<file path="src/rtl/piso_serializer.sv">
// piso_serializer: parallel-in, serial-out transmitter.
// A WIDTH-bit word is taken over a valid/ready handshake and shifted out
// LSB-first on sout, one bit per enabled clock, with first/last framing.
// Optional feature: define PISO_PARITY_EN to append one even-parity bit
// after the data bits. The parity bit then carries last instead of bit WIDTH-1.
//
// Handshake: a word is accepted on a posedge where en, load_valid and
// load_ready are all high. load_ready decodes from registered state only,
// so it never depends on load_valid. d is sampled only on that edge.
// Outputs are pure decodes of registered state, and en=0 freezes everything.
// sclr dominates all other inputs.

module piso_serializer #(
  parameter int   WIDTH      = 4,
  parameter logic IDLE_LEVEL = 1'b1
) (
  input  logic             clk,
  input  logic             sclr,
  input  logic             en,
  input  logic             load_valid,
  output logic             load_ready,
  input  logic [WIDTH-1:0] d,
  output logic             sout,
  output logic             sout_valid,
  output logic             first,
  output logic             last
);

  localparam int             CW       = (WIDTH > 1) ? $clog2(WIDTH) : 1;
  localparam logic [CW-1:0]  LAST_CNT = CW'(WIDTH - 1);

  typedef enum logic [1:0] {
    ST_IDLE   = 2'd0,
`ifdef PISO_PARITY_EN
    ST_PARITY = 2'd2,
`endif
    ST_SHIFT  = 2'd1
  } state_t;

  // state_q is kept as a named enum so checkers can bind to it directly
  state_t          state_q;
  state_t          state_d;
  logic [WIDTH-1:0] shreg;
  logic [CW-1:0]    cnt;
`ifdef PISO_PARITY_EN
  logic             par;
`endif

  logic accept;
  logic last_bit;

  assign accept   = en & load_valid & load_ready;
  assign last_bit = (cnt == LAST_CNT);

  // State register: synchronous reset, otherwise follows next-state logic
  always_ff @(posedge clk) begin
    if (sclr) state_q <= ST_IDLE;
    else      state_q <= state_d;
  end

  // Next-state logic: only moves on enabled edges
  always_comb begin
    state_d = state_q;
    if (en) begin
      unique case (state_q)
        ST_IDLE:   if (accept) state_d = ST_SHIFT;
        ST_SHIFT: begin
          if (last_bit) begin
`ifdef PISO_PARITY_EN
            state_d = ST_PARITY;
`else
            state_d = accept ? ST_SHIFT : ST_IDLE;
`endif
          end
        end
`ifdef PISO_PARITY_EN
        ST_PARITY: state_d = accept ? ST_SHIFT : ST_IDLE;
`endif
        default:   state_d = ST_IDLE;
      endcase
    end
  end

  // Datapath: load on accept, shift on every enabled SHIFT edge
  always_ff @(posedge clk) begin
    if (sclr) begin
      shreg <= '0;
      cnt   <= '0;
`ifdef PISO_PARITY_EN
      par   <= 1'b0;
`endif
    end else if (accept) begin
      shreg <= d;
      cnt   <= '0;
`ifdef PISO_PARITY_EN
      par   <= ^d;
`endif
    end else if (en && (state_q == ST_SHIFT)) begin
      shreg <= shreg >> 1;
      cnt   <= cnt + CW'(1);
    end
  end

  // Output decode from registered state only
  always_comb begin
    sout       = IDLE_LEVEL;
    sout_valid = 1'b0;
    first      = 1'b0;
    last       = 1'b0;
    load_ready = 1'b0;
    unique case (state_q)
      ST_IDLE: begin
        load_ready = 1'b1;
      end
      ST_SHIFT: begin
        sout       = shreg[0];
        sout_valid = 1'b1;
        first      = (cnt == '0);
`ifndef PISO_PARITY_EN
        // final data bit closes the frame and can take the next word gaplessly
        last       = last_bit;
        load_ready = last_bit;
`endif
      end
`ifdef PISO_PARITY_EN
      ST_PARITY: begin
        sout       = par;
        sout_valid = 1'b1;
        last       = 1'b1;
        load_ready = 1'b1;
      end
`endif
      default: begin
        load_ready = 1'b1;
      end
    endcase
  end

endmodule
</file>
<file path="config.mk">
export PLATFORM = ihp-sg13g2
export DESIGN_NAME = piso_serializer
export DESIGN_NICKNAME = d
export VERILOG_FILES = /design/src/rtl/piso_serializer.sv
export SDC_FILE = /design/constraint.sdc
export NUM_CORES = 1
export LEC_CHECK = 0
export ABC_AREA = 1
export BUFFER_PORTS_ARGS = -buffer_cell sg13g2_buf_2
export CAP_MARGIN = 20
export CORE_AREA = 20 20 83 86
export CTS_CLUSTER_DIAMETER = 150
export DETAILED_ROUTE_END_ITERATION = 6
export DIE_AREA = 0 0 103 106
export HOLD_SLACK_MARGIN = 0.1
export PLACE_DENSITY = 0.32
export RECOVER_POWER = 50
export SLEW_MARGIN = 10
export SYNTH_ARGS = -nofsm -noshare
export SYNTH_HDL_FRONTEND = slang
export SYNTH_SLANG_ARGS = --single-unit
</file>
<file path="constraint.sdc">
create_clock -name clk -period 1 [get_ports clk]
set_input_delay 0.2 -clock clk [delete_from_list [all_inputs] [get_ports clk]]
set_output_delay 0.2 -clock clk [all_outputs]
set_load 0.05 [all_outputs]
</file>
# --- Word level (Yosys, flattened, before mapping) ---
# Cells that the tools add are included.
word_totals:
  regBits: 8
  latchBits: 0
  ram_bits: 0
  mem_bits_ro: 0
  input_bits: 8
  word_cells: 27
  memories: 0
classes:
  add_sub_neg: 1
  multipliers: 0
  div: 0
  order_cmp: 0
  eq_ne: 4
  shift: 0
  mux: 11
  bitwise_logic: 2
  reduce_logical: 6
op_table:
  columns: ["op", "count"]
  rows:
  - ["$mux 4", 2]
  - ["$mux 1", 6]
  - ["$logic_not 2->1", 2]
  - ["$mux 2", 2]
  - ["$ne 2x2->1 const B", 2]
  - ["$pmux 2 s2", 1]
  - ["$reduce_and 3->1", 1]
  - ["$add 2x1->2 const B", 1]
  - ["$and 1x1->1", 2]
  - ["$eq 2x1->1 const B", 1]
  - ["$eq 2x2->1 const B", 1]
  - ["$reduce_bool 2->1", 1]
  - ["$reduce_or 2->1", 1]
  - ["$logic_and 1x1->1", 1]

# --- Logic depth before layout (Yosys ltp) ---
# Gate-level depths: netlist of the first run.
logic_depth:
  word_depth: 6
  mapped_depth: 6

# --- Least setup slack after synthesis of the first run ---
# No wires, ideal clock.
synth_path:
  kind: "reg2out"
  from: "reg state_q[0]"
  to: "out first"
  t_arrival_ns: 0.955
  required_time_ns: 0.800
  setup_slack_ns: -0.155
  path_stages_with_launch: 3
  cell_sequence: "dfrbpq_1 inv_1 nor3_1"
synth_between:
  elab_chain_cells: 2
synth_rtl:
  columns: ["item", "line_no", "rtl"]
  rows:
  - ["from (decl)", "41", "state_t state_q;"]
  - ["from (signal assigned)", "58", "else state_q <= state_d;"]
  - ["$eq 2x1->1", "111", "unique case (state_q)"]
  - ["$mux 1", "111", null]
  - ["to (decl)", "25", "output logic first,"]
# Every way passes these cells.

# --- Final worst setup path of the first run ---
layout_path:
  from: "reg cnt[1]"
  to: "out last"
layout_between:
  elab_chain_cells: 2
layout_rtl:
  columns: ["item", "line_no", "rtl"]
  rows:
  - ["from (decl)", "44", "logic [CW-1:0] cnt;"]
  - ["from (signal assigned)", "100", "cnt <= cnt + CW'(1);"]
  - ["$eq 2x2->1", "53", "assign last_bit = (cnt == LAST_CNT);"]
  - ["$mux 1", "111", null]
  - ["to (decl)", "26", "output logic last"]
# Every way passes these cells.

==> summary by stage, run 1 <==
Clock tree
The number of buffers inserted for hold repair after clock tree synthesis is 0. The cell chosen for the clock root is sg13g2_buf_2. The level count of the clock H-tree is 1. The number of sinks on the clock net is 7.

The number of buffers created by CTS is 3. The clock transition time at the flip-flop clock pins of the worst setup and hold paths is 50 ps. The maximum clock insertion buffer count is 2.

TritonCTS built the clock tree. Clock latency on the worst-skew pair, taken at its later pin, is approximately 150 ps.

Worst setup path
The critical path starts at cnt[1]. The longest individual stage delay on the worst path is 210 ps. The worst setup path is captured at an output pin. The reg2reg setup slack is 170 ps. For this design, the slowest cell found on the critical path is sg13g2_dfrbpq_2. The number of cells on the worst reg-to-reg path is 6. The startpoint kind of the worst setup timing path is a flip-flop. Walking the worst path, the cells encountered are nand2_1 -> buf_1 -> nor2_2 -> buf_8.

In this run the critical register-to-register path is captured at shreg[3]. The largest driver fanout on the critical path is 3. Data arrives at the worst endpoint at ~700 ps. The critical path buffer and inverter count is 2. Broken down by cell family, the worst path's largest delay share belongs to flip-flops.

At the worst endpoint, the required time is 800 ps. The worst setup path is of the reg -> out kind. The startpoint identified for the worst register-to-register timing path is cnt[1].

Die
The initialized floorplan defines 16 standard-cell rows. The core region area is 3770 um2. The horizontal die dimension is 103 um. The die covers around 11000 um2. The starting density of the core is 19.2%. The tap cell count is 0.

The total I/O pin count is 13. The die span in y is ~110 um.

STA
The number of max-fanout violations in the final report is 0. The number of max-slew violations in the final report is 0. The actual transition at the worst max-transition pin is 218 ps.

The final total negative setup slack is 0 ps. The post-route fraction of the period consumed by the critical path is 90.6%. Setup repair after global routing left no endpoint under its margin. The total of endpoints with negative setup slack in the final report is 0.

Timing would allow up to about 1100 MHz. The routed design could run at a clock period as short as 906 ps. The worst clock skew is ~4.0 ps. The count of final hold-check violations is 0. The max-slew headroom at the worst pin is 91.3%.

Routing
For this run, design rule violations remaining after detail routing come to 0. The total vias in the final route is between 300 and 400. For this block, the routed nets add up to ~1500 um of wire. The vias per cell is between 4 and 5. The average wire length per cell after detail routing is 19.6 um. The number of DRC markers after the initial detailed-route iteration is 9. The detail route stage leaves a number of antenna-violating nets equal to 0. Before antenna repair, the detailed router went through 2 iterations.

Logic synthesis
The post-synthesis cell count is 52. The area share of the largest cell type after synthesis is 47.4%. The biggest area contributor in the post-synthesis netlist is sg13g2_dfrbpq_1. The synthesized design contains 7 register bits. The most instantiated library cell after synthesis is sg13g2_nand2_1.

The Yosys warning count is 1. The synthesized area is 724 um2. The unique cell type count in the Yosys netlist is 15.

By area the synthesized netlist is led by sg13g2_dfrbpq_1, sg13g2_nand2_1, sg13g2_a21oi_1. After synthesis, the mean cell area works out to around 14 um2. The share of the yosys chip area belonging to registers is a little under half. The commonest cells after synthesis are sg13g2_nand2_1, sg13g2_dfrbpq_1, sg13g2_a21oi_1, sg13g2_inv_1, sg13g2_nor2b_1. In the synthesized netlist the dominant register cell turns out to be sg13g2_dfrbpq_1.

Layout
The final layout contains 85 nets. Cells with a size suffix above 1 make up 30.3% of the layout. The number of antenna diodes in the final layout is 0. The final instance count without filler cells is 76. From synthesis to final layout, the design area changed by 30.8%.

Min path
The path class of the tightest hold or removal check is in -> reg. The worst hold path begins at d[3]. The worst hold path stage count is 3.

The sink of the worst hold path is shreg[3].

Power
For this design the ratio of total power to cell area is 661 nW/um2. The leakage component of the power is 177 nW. The worst vdd rail ir drop is 0.00340 V.

GRT
The initial antenna violation count is 0. The largest net degree at the start of global routing is 9. Summed over all layers, the global routing overflow is 0. The all-layer global routing usage is between 2 and 2.5%. The via count of the first global-routing pass is 390.

The first global-routing pass estimated roughly 2400 um of wire.

Run
The number of maximum-capacitance constraint violations is 0.

Outcome
The run finished with clean final reports.

Placement
Counting tap cells, the placed design contains a total of 72 instances. The last weighted congestion value of the routability-driven placer is 0.473. Once detailed placement completed, the half-perimeter wirelength came to ~1200 um. The quantity of I/O buffers inserted on ports is 12.
worst min-delay path, cell delays in order:
cell	delay, ps
sg13g2_buf_2	60
sg13g2_nand2_1	30
sg13g2_a21oi_1	50
cells in the final DEF (no fill, tap or decap), drive strengths merged:
master   n
nand3    3
buf     17
nor2     1
nand2   14
tiehi    7
dfrbpq   7
nor3     2
xnor2    1
nor2b    7
inv      8
o21ai    2
nor4     1
a21oi    6
registers in the layout (all words and copies together) (netlist names):
name	flops
cnt	2
shreg	4
state_q	1
final cells by class:
type / count / area [um2]
sequential: 7 / 348
clock inverter: 1 / 5.44
tie: 7 / 50.8
clock buffer: 3 / 27.2
fill: 281 / 2830
inverter: 7 / 39.9
multi-input combinational: 37 / 341
timing repair buffer: 14 / 134
through the flow:
stage | utilization [%] | setup WS, ps | hold slack [ps] | instance area (um2) | power, W
4_1_cts | 24.7 | 3.29 | 213 | 933 | 0.000636
3_5_place_dp | 23.8 | 163 | 298 | 900 | 0.000499
5_1_grt | 25.1 | 21.5 | 209 | 947 | 0.000661
2_1_floorplan | - | 109 | 253 | 777 | 0.000467
3_3_place_gp | 23.8 | 163 | 297 | 900 | 0.000500
6_report | 25.1 | 93.8 | 215 | 947 | 0.000626
routing by layer:
| metal | GRT usage [%] | wire [um] | vias to the layer above |
|---|---|---|---|
| Metal1 | - | - | 212 |
| Metal2 | 5.61 | 898 | 131 |
| Metal3 | 3.32 | 593 | 0 |
| Metal4 | 0 | 0 | 0 |
| Metal5 | 0 | 0 | - |
timing repair:
action / CTS / global route
setup buffers: 0 / 0
gates resized for setup: 0 / 5
endpoints found under the setup margin: 0 / 1
kinds of logic (layout without fill, tap and decap cells):
family,Yosys count,after routing,synth area share (%)
buffers and inverters,7,25,5.51
and+or+nand+nor,28,28,34.1
DFF,7,7,47.4
AOI/OAI and AO/OA,8,8,10.0
xor gates and xnor gates,1,1,2.01
other,1,7,1.00
power by group:
| group | total, W | switching, W | internal, W |
|---|---|---|---|
| Sequential | 0.000404 | 0.00000738 | 0.000397 |
| Clock | 0.000136 | 0.0000730 | 0.0000625 |
| Combinational | 0.0000861 | 0.0000530 | 0.0000331 |
| Total | 0.000626 | 0.000133 | 0.000492 |
how the worst max path moves through the flow:
| stage | cells after the start | to | slack [ps] |
|---|---|---|---|
| floorplan | 2 | last | 110 |
| global placement | 7 | shreg[1] | 160 |
| detailed placement | 7 | shreg[3] | 160 |
| CTS | 4 | last | 3 |
| global route | 4 | last | 20 |
| finish | 4 | last | 90 |
No activity file was read; power rests on OpenSTA's default activity.
==> run 2, diff against run 1 <==
--- a/config.mk
+++ b/config.mk
@@ -13,6 +13,7 @@
 export DETAILED_ROUTE_END_ITERATION = 6
 export DIE_AREA = 0 0 103 106
 export HOLD_SLACK_MARGIN = 0.1
+export MAX_ROUTING_LAYER = Metal4
 export PLACE_DENSITY = 0.32
 export RECOVER_POWER = 50
 export SLEW_MARGIN = 10
==> run 2 against run 1 <==
Compared with the run above:
- setup slack lost 0.59 ps
- largest power group unchanged
- non-clock buffer count unchanged
- utilization did not move
- cell count unchanged
- clock power barely moved
- total power barely moved
- clock-buffer cell count did not move
==> summary by stage, run 2 (synthesized netlist as in run 1, its figures left out) <==
STA
The routed design could run at a clock period as short as 907 ps. The worst clock skew is about 4.4 ps. The fmax is 1100 MHz. Setup repair after global routing left no endpoint under its margin.

The final total negative setup slack is 0 ps. The worst pin sits at a relative slew slack of 91.3%. The number of max-slew violations in the final report was 0. Setup violations remaining at the end of the flow were counted as 0. For the pin with the worst max-slew slack, the measured transition is 218 ps. The number of max-fanout violations in the final report is 0.

The post-route fraction of the period consumed by the critical path is 90.7%. The count of final hold-check violations is 0.

Worst setup path
The worst setup path is launched from a flip-flop. The capturing element type of the critical path is an output pin. The reg-to-reg endpoint is shreg[3]. The worst setup path is of the reg -> out kind. Setup slack on the worst reg-to-reg path comes out at 170 ps.

The beginning of the worst register-to-register path is cnt[1]. The data arrival time of the critical path is 710 ps. The number of cells on the worst reg-to-reg path is 6. The endpoint required time on the critical path is 800 ps. The largest driver fanout on the critical path is 3.

Clock tree
The clock insertion delay at the later pin of the skew report is ~150 ps. Clock tree synthesis inserted a total of 3 buffers. The cell chosen for the clock root is sg13g2_buf_2. The level count of the clock H-tree is 1. The number of buffers inserted for hold repair after clock tree synthesis is 0. The clock drives 7 sinks.

The maximum clock insertion buffer count is 2. After clock tree synthesis, the clock-pin slew on the worst setup and hold paths is 50 ps. The TritonCTS clock tree is built.

Layout
Cells with a size suffix above 1 make up 30.3% of the layout. The most common library cell in the layout ignoring fill and taps is sg13g2_nand2_1. The post-route core utilization is 25.1%.

The register with the most flip-flops in the final layout is shreg. The register with the most flip-flops in the layout has 4 of them. In the layout the commonest cells are sg13g2_nand2_1, sg13g2_buf_2, sg13g2_inv_1, sg13g2_tiehi, sg13g2_a21oi_1.

The number of nets in the final layout is 85. The largest registers in the layout are shreg (4), cnt (2), state_q (1). 0 antenna diodes ended up in the layout. Compared with the post-synthesis result, the final layout area differs by 30.8%.

Power
The worst vdd rail ir drop is approximately 0.0034 V. The completed layout was analyzed and its total power is 0.000626 W. The sequential fraction of design power is 64.5%. The switching part of the total power is between 20% and 30%. The fraction of power consumed by the clock network is between 20 and 25%.

The leakage component of the power is ~180 nW. Combinational cells account for between 10% and 20% of the total power. Cell internal power was estimated by the tool at 0.000492 W.

The power spent charging and discharging nets is 0.000134 W. The total power per unit cell area is 661 nW/um2.

GRT
The global-route wire length before repair is ~2400 um. The initial antenna violation count came to 0. The via count of the first global-routing pass is around 400. The largest net degree at the start of global routing is 9.

The all-layer global routing usage is 3.02%. Summed over all layers, the global routing overflow is 0.

Routing
The Metal3 wire length is 608 um. Once detail routing completed, the nets flagged for antenna violations numbered 0. Summed over all layers, the routed wires come to 1490 um.

Dividing the detail-routed wire length by the instance count gives 19.7 um. The number of DRC markers after the initial detailed-route iteration is 9. The detailed router put a total of 886 um of wire on Metal2.

The first-pass iteration count of the detailed router is 3. After detailed routing, the Metal4 layer carries 0 um of wire. Across all layers, the routed design uses about 350 vias. In the routed design, unresolved DRC markers number 0. The vias per cell is 4.66.

Placement
During placement, the flow inserted port buffers numbering 12. The last weighted congestion value of the routability-driven placer is 0.580. The post-detailed-placement half-perimeter wirelength is 1230 um.

Die
The floorplan step set the die height to approximately 110 um. The core region area is 3770 um2. In this run the count of I/O pins placed on the die edge is 13. Across the placement rows, the number of tap cells is 0. The overall die area is 10900 um2. The floorplan row count is 16. The horizontal die dimension is about 100 um. The initial utilization of the core area, before any placement, comes to 19.2%.

Min path
The sink of the worst hold path is shreg[3]. The worst hold path stage count is 3. The min-delay analysis places its worst path in the category in -> reg. The origin of the worst min-delay path is d[3].

Run
Across the run, the number of max-cap violations was 0.

Outcome
The flow ran to the end, and the final reports show no timing, DRC or antenna violations.
[run 2: cell counts in the layout (fill, tap and decap cells not counted)]
No cell type changed its count.
[run 2: per-stage QoR]
| step | std cells | worst slack (ps) | area (um2) | hold slack (ps) |
|---|---|---|---|---|
| final | 76 | 93.2 | 947 | 214 |
| after global routing | 76 | 21.5 | 947 | 209 |
| after CTS | 76 | 3.29 | 933 | 213 |
| after detailed placement | 72 | 163 | 900 | 298 |
| after global placement | 72 | 163 | 900 | 297 |
| after floorplan | 58 | 109 | 777 | 253 |
[run 2: worst max-delay path by stage]
stage                from  cells past startpoint  endpoint  slack, ps
5_1_grt            cnt[1]                      4      last         20
3_5_place_dp           en                      7  shreg[3]        160
2_1_floorplan  state_q[0]                      2      last        110
6_report           cnt[1]                      4      last         90
3_3_place_gp           en                      7  shreg[1]        160
4_1_cts            cnt[1]                      4      last          3
[run 2: final cells by class]
type / count / area (um2)
repair buffers: 14 / 134
inverters: 7 / 39.9
fillers: 281 / 2830
clock inverters: 1 / 5.44
multi-input cells: 37 / 341
flip-flops and latches: 7 / 348
tie cells: 7 / 50.8
clock buffers: 3 / 27.2
[run 2: critical path: stages, from the launching register on]
cell and delay (ps):
sg13g2_dfrbpq_2 210, sg13g2_nand2_1 80, sg13g2_buf_1 100, sg13g2_nor2_2 70
sg13g2_buf_8 100
[run 2: power groups by stage]
stage          logic (W)  registers, W  clock network, W
2_1_floorplan  0.0000556      0.000412                 0
3_3_place_gp   0.0000898      0.000410                 0
3_5_place_dp   0.0000893      0.000409                 0
4_1_cts        0.0000894      0.000403          0.000144
5_1_grt        0.0000966      0.000404          0.000160
6_report       0.0000862      0.000404          0.000136
[run 2: timing repair]
| item | in CTS | in global routing |
|---|---|---|
| hold endpoints to repair | 0 | 0 |
| setup buffers | 0 | 0 |
| resized for setup | 0 | 5 |
| setup endpoints to repair | 0 | 1 |
[run 2: metal layers]
| layer | vias to the layer above | share of wire (%) | GRT usage (%) |
|---|---|---|---|
| Metal1 | 212 | - | - |
| Metal2 | 142 | 59 | 5.61 |
| Metal3 | 0 | 41 | 3.32 |
| Metal4 | 0 | 0 | 0 |
| Metal5 | - | 0 | - |
==> run 3, diff against run 2 <==
--- a/config.mk
+++ b/config.mk
@@ -9,6 +9,7 @@
 export BUFFER_PORTS_ARGS = -buffer_cell sg13g2_buf_2
 export CAP_MARGIN = 20
 export CORE_AREA = 20 20 83 86
+export CTS_BUF_LIST = sg13g2_buf_4
 export CTS_CLUSTER_DIAMETER = 150
 export DETAILED_ROUTE_END_ITERATION = 6
 export DIE_AREA = 0 0 103 106
==> run 3 against run 2 <==
Compared with the run above:
- routed wire length grew 0.20%
- final area grew 1.7%
- via count grew 0.56%
- global-route usage grew 0.081 points
- hold slack lost 4.8 ps
- utilization grew 0.43 points
- critical endpoint unchanged
==> summary by stage, run 3 (synthesized netlist as in run 1, its figures left out) <==
Outcome
The flow ran to the end, and the final reports show no timing, DRC or antenna violations.

Routing
The number of DRC violations after detailed routing is 0. The total vias in the final route is 356. The remaining antenna violation count after routing is 0. The number of DRC markers after the initial detailed-route iteration is 10.

The first-pass iteration count of the detailed router is 4. After detailed routing, the average wire length per cell comes to 19.7 um. The final layout contains routed wiring with a total length of 1500 um. In the routed layout, each cell is associated on average with a via count of 4.68.

Run
Max-cap violations in this run came to 0.

Layout
The largest registers in the layout are shreg (4), cnt (2), state_q (1). The number of flip-flops under the largest register name is 4. The number of antenna diodes is 0.

After the last flow step, the layout net total stands at 85. Relative to the synthesized area, the layout overhead comes to 33.1%. Of the cells placed in the final design, the portion with a size suffix greater than 1 is 30.3%. Counting flops per register, the top entry is shreg. After the flow finishes, the layout carries non-filler instances totaling 76.

The library cell used most frequently in the layout, excluding fill and tap cells, is sg13g2_nand2_1. In the layout the commonest cells are sg13g2_nand2_1, sg13g2_buf_2, sg13g2_inv_1, sg13g2_tiehi, sg13g2_a21oi_1.

Clock tree
The number of clock buffers added by TritonCTS is 3. At the later pin of the worst-skew pair, clock insertion delay measures 160 ps. In this run the deepest clock path goes through 2 buffers. The clock net in this run drives a total of 7 sinks. The number of buffers inserted for hold repair after clock tree synthesis is 0.

In this run the number of H-tree levels came out at 1. The tree is rooted in a sg13g2_buf_4. The TritonCTS clock tree is built. After clock tree synthesis, the clock-pin slew on the worst setup and hold paths is 40 ps.

GRT
For this run the aggregate overflow at the end of global routing stands at 0. The initial antenna violation count is 0. The all-layer global routing usage is 3.10%. The first global-routing pass estimated 2400 um of wire. The largest net degree at the start of global routing is 9.

The via count of the first global-routing pass is 397.

STA
The worst path in the final design needs a cycle of roughly 910 ps, including I/O delays and setup. The worst hold slack across all endpoints is 210 ps. The final critical-path setup slack is between 90 and 100 ps. The final total negative setup slack is 0 ps. The number of max-fanout violations in the final report was 0.

For the pin with the worst max-slew slack, the measured transition is 218 ps. The worst clock skew is 0.112 ps. The total of endpoints with negative setup slack in the final report is 0.

The count of final hold-check violations is 0. The post-route fraction of the period consumed by the critical path is about 91%. The number of max-slew violations in the final report is 0.

The max-slew headroom at the worst pin is 91.3%. The fmax is 1100 MHz. Setup repair after global routing left no endpoint under its margin.

Placement
The post-detailed-placement half-perimeter wirelength is 1230 um. Prior to clock tree synthesis, the placed netlist has a worst setup slack of 163 ps. At the end of routability-driven placement, the weighted congestion stood at 0.580. In this run the tool buffered the top-level ports with 12 buffer cells. Including well taps, the total number of placed cells is 72.

Worst setup path
Among cell families on the critical path, the largest total delay comes from flip-flops. In this run the worst path has a maximum fanout of 3. The slowest stage of the critical path belongs to the cell sg13g2_dfrbpq_2. The endpoint required time on the critical path is roughly 800 ps. The worst setup path is captured at an output pin. The source of the critical timing path is cnt[1]. The beginning of the worst register-to-register path is cnt[1]. The data arrival time of the critical path is about 710 ps. The longest individual stage delay on the worst path is 200 ps. The startpoint kind of the worst setup timing path is a flip-flop. Together, buffers and inverters on the worst path number 2. Traced cell by cell, the critical path runs through nand2_1 -> buf_1 -> nor2_2 -> buf_8.

By startpoint and endpoint, the worst setup path is classified as reg -> out.

Die
In this run the vertical extent of the chip is 106 um. The overall die area is between 10000 and 15000 um2. Across the placement rows, the number of tap cells is 0. The starting density of the core is 19.2%. The region available for standard cell placement spans 3770 um2.

The floorplan row count is 16. The horizontal die dimension is 103 um. The total I/O pin count is 13.

Power
The leakage component of the power is about 180 nW. The worst vdd rail ir drop is 0.00342 V. In this run the power density over the cells is 706 nW/um2.

Min path
The origin of the worst min-delay path is d[3]. The worst hold path class is in -> reg.
run 3: changes by cell type in the layout (fill, tap and decap cells not counted):
cell,delta
sg13g2_buf_2,-3
sg13g2_buf_4,+3
run 3: layout make-up:
class | count | area, um2
Fill cell | 279 | 2810
Sequential cell | 7 | 348
Multi-Input combinational cell | 37 | 341
Timing Repair Buffer | 14 | 134
Tie cell | 7 | 50.8
Clock buffer | 3 | 43.5
Inverter | 7 | 39.9
Clock inverter | 1 | 5.44
run 3: layer usage:
metal,vias up,wire length (um),track usage (%)
Metal1,211,-,-
Metal2,143,886,5.93
Metal3,2,609,3.29
Metal5,-,0,-
Metal4,0,1,0
run 3: repair_timing:
action,in CTS,in global routing
hold endpoints to repair,0,0
setup buffers,0,0
resized for setup,0,5
setup endpoints to repair,0,1
run 3: report_power, final:
part / internal [W] / total (W) / switching [W]
Clock: 0.000113 / 0.000188 / 0.0000754
Combinational: 0.0000331 / 0.0000858 / 0.0000527
Sequential: 0.000398 / 0.000406 / 0.00000716
run 3: worst reg2reg max path, stage by stage, from the launching register on:
cell and delay (ps):
sg13g2_dfrbpq_2 200, sg13g2_nand2_1 80, sg13g2_nand2_2 70, sg13g2_nand2_1 130
sg13g2_inv_1 90, sg13g2_nand2_1 60, sg13g2_a21oi_1 60
run 3: final timing paths:
path	to	slack [ps]	cells past startpoint
max	last	90	4
min	shreg[3]	210	3
max reg2reg	shreg[3]	180	6
min reg2reg	shreg[3]	300	2
run 3: stage by stage:
stage | power (W) | util, % | area [um2]
after floorplan | 0.000467 | - | 777
after global placement | 0.000500 | 23.8 | 900
after detailed placement | 0.000499 | 23.8 | 900
after CTS | 0.000693 | 25.1 | 949
after global routing | 0.000719 | 25.5 | 963
final | 0.000680 | 25.5 | 963
